## config.mk

```make
export PLATFORM = ihp-sg13g2
export DESIGN_NAME = wb_tgt_mem
export DESIGN_NICKNAME = d
export VERILOG_FILES = /design/src/rtl/wb_tgt_mem.sv
export SDC_FILE = /design/constraint.sdc
export NUM_CORES = 2
export LEC_CHECK = 0
export ABC_CLOCK_PERIOD_IN_PS = 1740
export BUFFER_PORTS_ARGS = -buffer_cell sg13g2_buf_2
export CORE_MARGIN = 20
export CORE_UTILIZATION = 50
export CTS_BUF_LIST = sg13g2_buf_4 sg13g2_buf_8 sg13g2_buf_16
export DETAILED_ROUTE_END_ITERATION = 12
export PLACE_DENSITY = 0.81
export RECOVER_POWER = 25
export SLEW_MARGIN = 15
export SYNTH_ARGS = -nofsm -noshare
export SYNTH_HDL_FRONTEND = slang
export SYNTH_MEMORY_MAX_BITS = 65536
export SYNTH_SLANG_ARGS = --single-unit
```

## constraint.sdc

```tcl
create_clock -name clk_i -period 1.74 [get_ports clk_i]
set_input_delay 0.348 -clock clk_i [delete_from_list [all_inputs] [get_ports clk_i]]
set_output_delay 0.348 -clock clk_i [all_outputs]
set_load 0.02 [all_outputs]
```

## src/rtl/wb_tgt_mem.sv

```systemverilog
// Pipelined Wishbone target over a word-addressed memory with fixed response latency.
// Optional stall injection is built when WB_TGT_MEM_STALL_INJECT_EN is defined.
module wb_tgt_mem #(
  parameter int ADR_WIDTH = 16,
  parameter int DAT_WIDTH = 16,
  parameter int SEL_WIDTH = 2,
  parameter int TGD_WIDTH = 1,
  parameter int MEM_AW    = 8,
  parameter int LATENCY   = 2
) (
  input  logic                 clk_i,
  input  logic                 async_rst_i,
  input  logic                 tgt_cyc_i,
  input  logic                 tgt_stb_i,
  input  logic                 tgt_we_i,
  input  logic                 tgt_lock_i,
  input  logic [SEL_WIDTH-1:0] tgt_sel_i,
  input  logic [ADR_WIDTH-1:0] tgt_adr_i,
  input  logic [DAT_WIDTH-1:0] tgt_dat_i,
  input  logic [TGD_WIDTH-1:0] tgt_tgd_i,
  output logic                 tgt_ack_o,
  output logic                 tgt_err_o,
  output logic                 tgt_rty_o,
  output logic                 tgt_stall_o,
  output logic [DAT_WIDTH-1:0] tgt_dat_o,
  output logic [TGD_WIDTH-1:0] tgt_tgd_o
);
  localparam int LANE_W = DAT_WIDTH / SEL_WIDTH;
  localparam int DEPTH  = 1 << MEM_AW;

  logic [DAT_WIDTH-1:0] mem_q [DEPTH];
  logic [TGD_WIDTH-1:0] tag_q [DEPTH];

  logic [MEM_AW-1:0]    idx_s;
  logic                 oor_s;
  logic                 acc_s;
  logic                 wr_s;
  logic                 rd_s;
  logic                 stall_s;
  logic                 unused_s;

  logic                 vld_q [LATENCY];
  logic                 err_q [LATENCY];
  logic [DAT_WIDTH-1:0] dat_q [LATENCY];
  logic [TGD_WIDTH-1:0] tgd_q [LATENCY];

  logic                 s0_vld_d;
  logic                 s0_err_d;
  logic [DAT_WIDTH-1:0] s0_dat_d;
  logic [TGD_WIDTH-1:0] s0_tgd_d;

  logic                 rsp_ack_q, rsp_ack_d;
  logic                 rsp_err_q, rsp_err_d;
  logic [DAT_WIDTH-1:0] rsp_dat_q, rsp_dat_d;
  logic [TGD_WIDTH-1:0] rsp_tgd_q, rsp_tgd_d;

  assign unused_s = tgt_lock_i;
  assign idx_s    = tgt_adr_i[MEM_AW-1:0];

  generate
    if (MEM_AW < ADR_WIDTH) begin : g_oor
      assign oor_s = |tgt_adr_i[ADR_WIDTH-1:MEM_AW];
    end else begin : g_no_oor
      assign oor_s = 1'b0;
    end
  endgenerate

`ifdef WB_TGT_MEM_STALL_INJECT_EN
  logic [7:0] lfsr_q, lfsr_d;
  logic       stall_q, stall_d;

  // Fibonacci LFSR (taps 8,6,5,4) and the registered stall derived from it.
  always_comb begin
    lfsr_d  = {lfsr_q[6:0], lfsr_q[7] ^ lfsr_q[5] ^ lfsr_q[4] ^ lfsr_q[3]};
    stall_d = lfsr_q[0] & lfsr_q[1];
  end

  // Stall generator state.
  always_ff @(posedge clk_i or negedge async_rst_i) begin
    if (!async_rst_i) begin
      lfsr_q  <= 8'h01;
      stall_q <= 1'b0;
    end else begin
      lfsr_q  <= lfsr_d;
      stall_q <= stall_d;
    end
  end

  assign stall_s = stall_q;
`else
  assign stall_s = 1'b0;
`endif

  assign acc_s = tgt_cyc_i & tgt_stb_i & ~stall_s;
  assign wr_s  = acc_s & tgt_we_i & ~oor_s;
  assign rd_s  = acc_s & ~tgt_we_i & ~oor_s;

  // Lane-masked memory write; storage is deliberately left unreset.
  always_ff @(posedge clk_i) begin
    if (wr_s) begin
      for (int i = 0; i < SEL_WIDTH; i++) begin
        if (tgt_sel_i[i]) begin
          mem_q[idx_s][i*LANE_W +: LANE_W] <= tgt_dat_i[i*LANE_W +: LANE_W];
        end
      end
      if (|tgt_sel_i) begin
        tag_q[idx_s] <= tgt_tgd_i;
      end
    end
  end

  // Stage-0 load: writes and errors carry zero data, reads capture the word.
  always_comb begin
    s0_vld_d = acc_s;
    s0_err_d = acc_s & oor_s;
    s0_dat_d = {DAT_WIDTH{1'b0}};
    s0_tgd_d = {TGD_WIDTH{1'b0}};
    if (rd_s) begin
      s0_dat_d = mem_q[idx_s];
      s0_tgd_d = tag_q[idx_s];
    end else begin
      s0_dat_d = {DAT_WIDTH{1'b0}};
      s0_tgd_d = {TGD_WIDTH{1'b0}};
    end
  end

  // Response shift register; a dropped cycle kills everything in flight.
  always_ff @(posedge clk_i or negedge async_rst_i) begin
    if (!async_rst_i) begin
      for (int i = 0; i < LATENCY; i++) begin
        vld_q[i] <= 1'b0;
        err_q[i] <= 1'b0;
        dat_q[i] <= {DAT_WIDTH{1'b0}};
        tgd_q[i] <= {TGD_WIDTH{1'b0}};
      end
    end else begin
      vld_q[0] <= s0_vld_d;
      err_q[0] <= s0_err_d;
      dat_q[0] <= s0_dat_d;
      tgd_q[0] <= s0_tgd_d;
      for (int i = 1; i < LATENCY; i++) begin
        vld_q[i] <= vld_q[i-1] & tgt_cyc_i;
        err_q[i] <= err_q[i-1];
        dat_q[i] <= dat_q[i-1];
        tgd_q[i] <= tgd_q[i-1];
      end
    end
  end

  // Output register next state: present the last stage, hold data otherwise.
  always_comb begin
    rsp_ack_d = 1'b0;
    rsp_err_d = 1'b0;
    rsp_dat_d = rsp_dat_q;
    rsp_tgd_d = rsp_tgd_q;
    if (tgt_cyc_i && vld_q[LATENCY-1]) begin
      rsp_ack_d = ~err_q[LATENCY-1];
      rsp_err_d = err_q[LATENCY-1];
      rsp_dat_d = dat_q[LATENCY-1];
      rsp_tgd_d = tgd_q[LATENCY-1];
    end else begin
      rsp_ack_d = 1'b0;
      rsp_err_d = 1'b0;
      rsp_dat_d = rsp_dat_q;
      rsp_tgd_d = rsp_tgd_q;
    end
  end

  // Registered bus outputs.
  always_ff @(posedge clk_i or negedge async_rst_i) begin
    if (!async_rst_i) begin
      rsp_ack_q <= 1'b0;
      rsp_err_q <= 1'b0;
      rsp_dat_q <= {DAT_WIDTH{1'b0}};
      rsp_tgd_q <= {TGD_WIDTH{1'b0}};
    end else begin
      rsp_ack_q <= rsp_ack_d;
      rsp_err_q <= rsp_err_d;
      rsp_dat_q <= rsp_dat_d;
      rsp_tgd_q <= rsp_tgd_d;
    end
  end

  assign tgt_ack_o   = rsp_ack_q;
  assign tgt_err_o   = rsp_err_q;
  assign tgt_rty_o   = 1'b0;
  assign tgt_stall_o = stall_s;
  assign tgt_dat_o   = rsp_dat_q;
  assign tgt_tgd_o   = rsp_tgd_q;

endmodule

```

After elaboration in Yosys (flattened, before gate mapping)
Memory sizes are Yosys's and may differ from the RTL's. Index checks and enable logic that the tools add are counted.

Reduce and logical (&&, ||, !) cells: 3. Bitwise operators: 10. Muxes and demuxes: 13.

Operator list (count): 16-bit 2-to-1 mux (1); 1-bit 2-to-1 mux (12); 8-bit OR reduction (1); 1-bit AND (7); 1-bit NOT (3); 2-bit OR reduction (1); 1-bit logical AND (1).

Bits in registers: 57. Memories kept: 2. Input port bits: 41. Bits in writable memories: 4352.

Memory list: mem_q (words 256, bits a word 16, rd ports 1, clocked after memory_dff 0, wr ports 1, RTL line 31) `logic [DAT_WIDTH-1:0] mem_q [DEPTH];`; tag_q (words 256, bits a word 1, rd ports 1, clocked after memory_dff 0, wr ports 1, RTL line 32) `logic [TGD_WIDTH-1:0] tag_q [DEPTH];`.

Logic depth before layout (Yosys ltp)
Depth after elaboration: 5. Depth in mapped cells: 14.

Worst setup path before layout
OpenSTA, ideal clock, no wires.

Path kind: input-to-reg. Start: input tgt_adr_i[0]. End: register dat_q[26] (netlist bit). Path buffers: 5. Data required time: 1.614 ns. Slack: -0.029 ns. Stages: 10. Library setup time: 0.126 ns. Arrival time: 1.643 ns. Path through: buf_8 > buf_8 > buf_4 > buf_4 > buf_2 > mux4_1 > mux2_1 > a221oi_1 > and4_1 > a21oi_1.

Longest elaborated chain between the ends: 2.

RTL lines: start: declaration (RTL line 18) `input logic [ADR_WIDTH-1:0] tgt_adr_i,`; memory read 256 x 16 bit; 16-bit 2-to-1 mux (RTL line 118) `if (rd_s) begin`; via s0_dat_d[10] (RTL line 49) `logic [DAT_WIDTH-1:0] s0_dat_d;`; end signal: indexed assignment (RTL line 133) `dat_q[i] <= {DAT_WIDTH{1'b0}};`; end signal: indexed assignment (RTL line 144) `dat_q[i] <= dat_q[i-1];`; end: declaration (RTL line 44) `logic [DAT_WIDTH-1:0] dat_q [LATENCY];`.

The timed path passes the listed nets, and every way through them passes these cells. A chain may end at the register's enable or synchronous reset.

Worst setup path in the final report
Start: input tgt_adr_i[12]. End: memory mem_q[194][3].

Longest elaborated chain between the ends: 5.

RTL lines: 8-bit OR reduction (RTL line 62) `assign oor_s = |tgt_adr_i[ADR_WIDTH-1:MEM_AW];`; 1-bit NOT (RTL line 95) `assign wr_s = acc_s & tgt_we_i & ~oor_s;`; 1-bit AND (RTL line 95); 1-bit 2-to-1 mux (RTL line 100) `if (wr_s) begin`; 1-bit 2-to-1 mux (not written as such) (RTL line 103) `mem_q[idx_s][i*LANE_W +: LANE_W] <= tgt_dat_i[i*LANE_W +: LANE_W];`; end: declaration (RTL line 31).

Every way passes these cells.

==> results.md <==
- Status: finished, violations left
- Failing checks: fanout limit, setup timing
- DR iter-0 viols: 13550
- Well Taps: 0
- Critical Setup Path Class: in -> reg
- CTS buffer count: 749
- Metal4 wire length: 98.73 mm
- Synth top area cells: dfrbpq_1 57%, mux2_1 21%, mux4_1 11%
- Fmax: 0.4445 GHz
- Mapped Cells: 13830
- Setup slack at placement: -1.277 ns
- Synthesis-to-layout area growth: 24.76%
- Normalized max-slew margin: 72.02%
- Rows: 230
- Vias in the first global route: 144100
- Initial Util: 50.24%
- Initial antenna violation count: 17
- Required time of the critical path: 2.19 ns
- Vias per std cell: 6.814
- Critical Path Start Type: input pin
- Routed wire length: 1046 mm
- Die area: 834200 um2
- Metal4 Usage GRT: 2.775%
- Worst-Margin Slew: 0.7014 ns
- GR Util All Layers: 15.59%
- Final setup viols: 4368
- PnR worst setup slack: -0.5099 ns
- Hpwl dp: 804.7 mm
- Share of layout cells above drive strength 1: 15.28%
- Fin crit period: 2.250 ns
- Die width: 913.3 um
- Max stage delay on crit path: 0.31 ns
- Max Clock Skew: 0.02785 ns
- DRC violations left: 0
- P per Cell Area: 517.1 nW/um2
- Synthesis-stage register bit count: 4409
- Worst-path clk slew: 0.02 ns
- Seq/Total Area, Yosys: 56.64%
- VDD IR-drop max: 35.77 mV
- Crit-path slowest cell: buf_2
- Cell Chain, Critical Path: buf_2, nor4_2, nand4_1, buf_1, nor2_1, buf_2, nand3_1, buf_2, buf_4, nor2_1, buf_8, mux2_1
- Synthesized area: 381400 um2
- Syn_area_per_cell: 27.57 um2
- Max-fanout violation count: 4
- Yosys top cell area share: 56.64%
- First-pass GRT wire length: 1413 mm
- Total power: 246000 uW
- RePlAce Congestion: 0.6347
- Hold Fails Final Rpt: 0
- Antenna viol nets, final: 0
- Clock tree sinks: 4409
- RSZ-0062 raised after global routing: true
- Metal3 WL: 455.4 mm
- Final Max Slew Viols: 0
- H-Tree Depth: 7
- Clk buf depth: 5
- HP Class: reg -> reg
- Metal2 WL: 477.3 mm
- Max Cap Viol: 0
- Hold Worst Slack: 0.1924 ns
- Metal3 usage: 24.93%
- Critical path arrival: 2.70 ns
- Core Region: 759100 um2
- Endpoint class of the critical path: register
- Maximum fanout along the worst path: 8
- Global route hottest layer: Metal2
- Fin crit share: 129.3%
- Clock Root Buffer: buf_16
- Largest net degree at the start of global routing: 17
- Leak Pwr: 21.92 uW
- NumNets Final: 21090
- Warnings from Yosys: 1
- Grt total ovfl: 0
- Commonest non-fill, non-tap cell in the layout: mux2_1
- Grt Metal2 use: 35.08%
- Port bufs: 58
- Post-synth cell types: 37
- Die Ht: 913.3 um
- CTS tree: built
- Most frequent CP cell: buf_2
- Worst-Skew Late Latency: 0.59 ns
- Largest area contributor in the netlist: dfrbpq_1
- Commonest cells after routing, fill and taps aside: 4509 x mux2_1, 4399 x dfrbpq_1, 4352 x tiehi
- DRT Pass-1 Iters: 5
- Io pins: 62
- WL per Instance: 49.58 um
- DR vias: 143800
-- critical path: cells and delay by family --
family	cells	cell delay, ns
buf+inv	6	1.07
mux	1	0.18
simple gates	5	1.07
-- timing repair --
action / in CTS / in global routing
setup buffers: 10 / 7
gates resized for setup: 58 / 29
endpoints found under the setup margin: 59 / 2665
hold buffers: 15 / 3
pin swaps: 18 / 21
endpoints found under the hold margin: 48 / 5
-- per-stage QoR --
stage               utilization [%]  cell area [um2]  cells  setup TNS (ns)
floorplan                         -           413000  18180               0
global placement              57.98           440200  20260        -2459.44
detailed placement            57.99           440200  20270        -2509.96
CTS                           62.80           476700  21090          -30.65
global route                  62.67           475700  21090         -289.68
finish                        62.68           475800  21100        -1125.29
-- area by class of cell --
type                            instances  area, um2
Clock buffer                          790      35810
Sequential cell                      4409     216000
Antenna cell                           10      54.43
Tie cell                             4354      31600
Multi-Input combinational cell       7770     142400
Inverter                               19      105.2
Timing Repair Buffer                 3749      49740
Fill cell                           32420     283300
Clock inverter                          2      14.52
-- logic make-up (layout without fill, tap and decap cells) --
group                  count (synthesis)  in the layout  share of synthesized area [%]
AO/OA/AOI/OAI                        684            684                          1.881
buffers and inverters               1651           4560                          6.025
flip-flops                          4409           4409                          56.64
multiplexers                        5564           5564                          31.98
other                                  2           4364                       0.003806
AND/OR/NAND/NOR                     1522           1522                          3.473
-- worst paths after layout --
check | start | endpoint | slack, ns | cells past startpoint
max in group asynchronous | async_rst_i | dat_q[2] | 0.48 | 4
setup / recovery | tgt_adr_i[12] | mem_q[194][3] | -0.51 | 12
hold reg to reg | err_q[1] | err_q[0] | 0.19 | 0
min in group asynchronous | async_rst_i | tgd_q[0] | 0.78 | 2
setup reg to reg | tag_q[147] | tgd_q[1] | -0.30 | 8
hold / removal | err_q[1] | err_q[0] | 0.19 | 0
-- state kept, by name, indices dropped and copies added (netlist names) --
register,cells
tag_q,256
tgt_tgd_o,1
tgt_dat_o,16
tgt_ack_o,1
mem_q,4096
tgt_err_o,1
vld_q,2
err_q,2
dat_q,32
tgd_q,2
-- cell usage after synthesis, drive strengths merged --
| cell type | n |
|---|---|
| nor2b | 15 |
| inv | 19 |
| and4 | 12 |
| nand3b | 2 |
| nor3 | 33 |
| nand2b | 199 |
| nor4 | 13 |
| nand3 | 151 |
| nand2 | 141 |
| nand4 | 43 |
| a221oi | 85 |
| dfrbpq | 4409 |
| buf | 1632 |
| tielo | 1 |
| tiehi | 1 |
| a21o | 15 |
| nor2 | 852 |
| mux4 | 1052 |
| and3 | 16 |
| or3 | 1 |
| a21oi | 116 |
| o21ai | 215 |
| or2 | 10 |
| a22oi | 253 |
| and2 | 33 |
| or4 | 1 |
| mux2 | 4512 |
-- layer usage --
metal	vias to the layer above	share of wire, %
Metal5	-	1.4
Metal1	65410	-
Metal2	69980	46
Metal4	582	9.4
Metal3	7833	44
-- power breakdown --
part / switching [uW] / internal [uW]
combinational: 5470 / 4400
sequential: 3.50 / 137000
clock: 32800 / 66000
(Power assumes the default switching activity.)
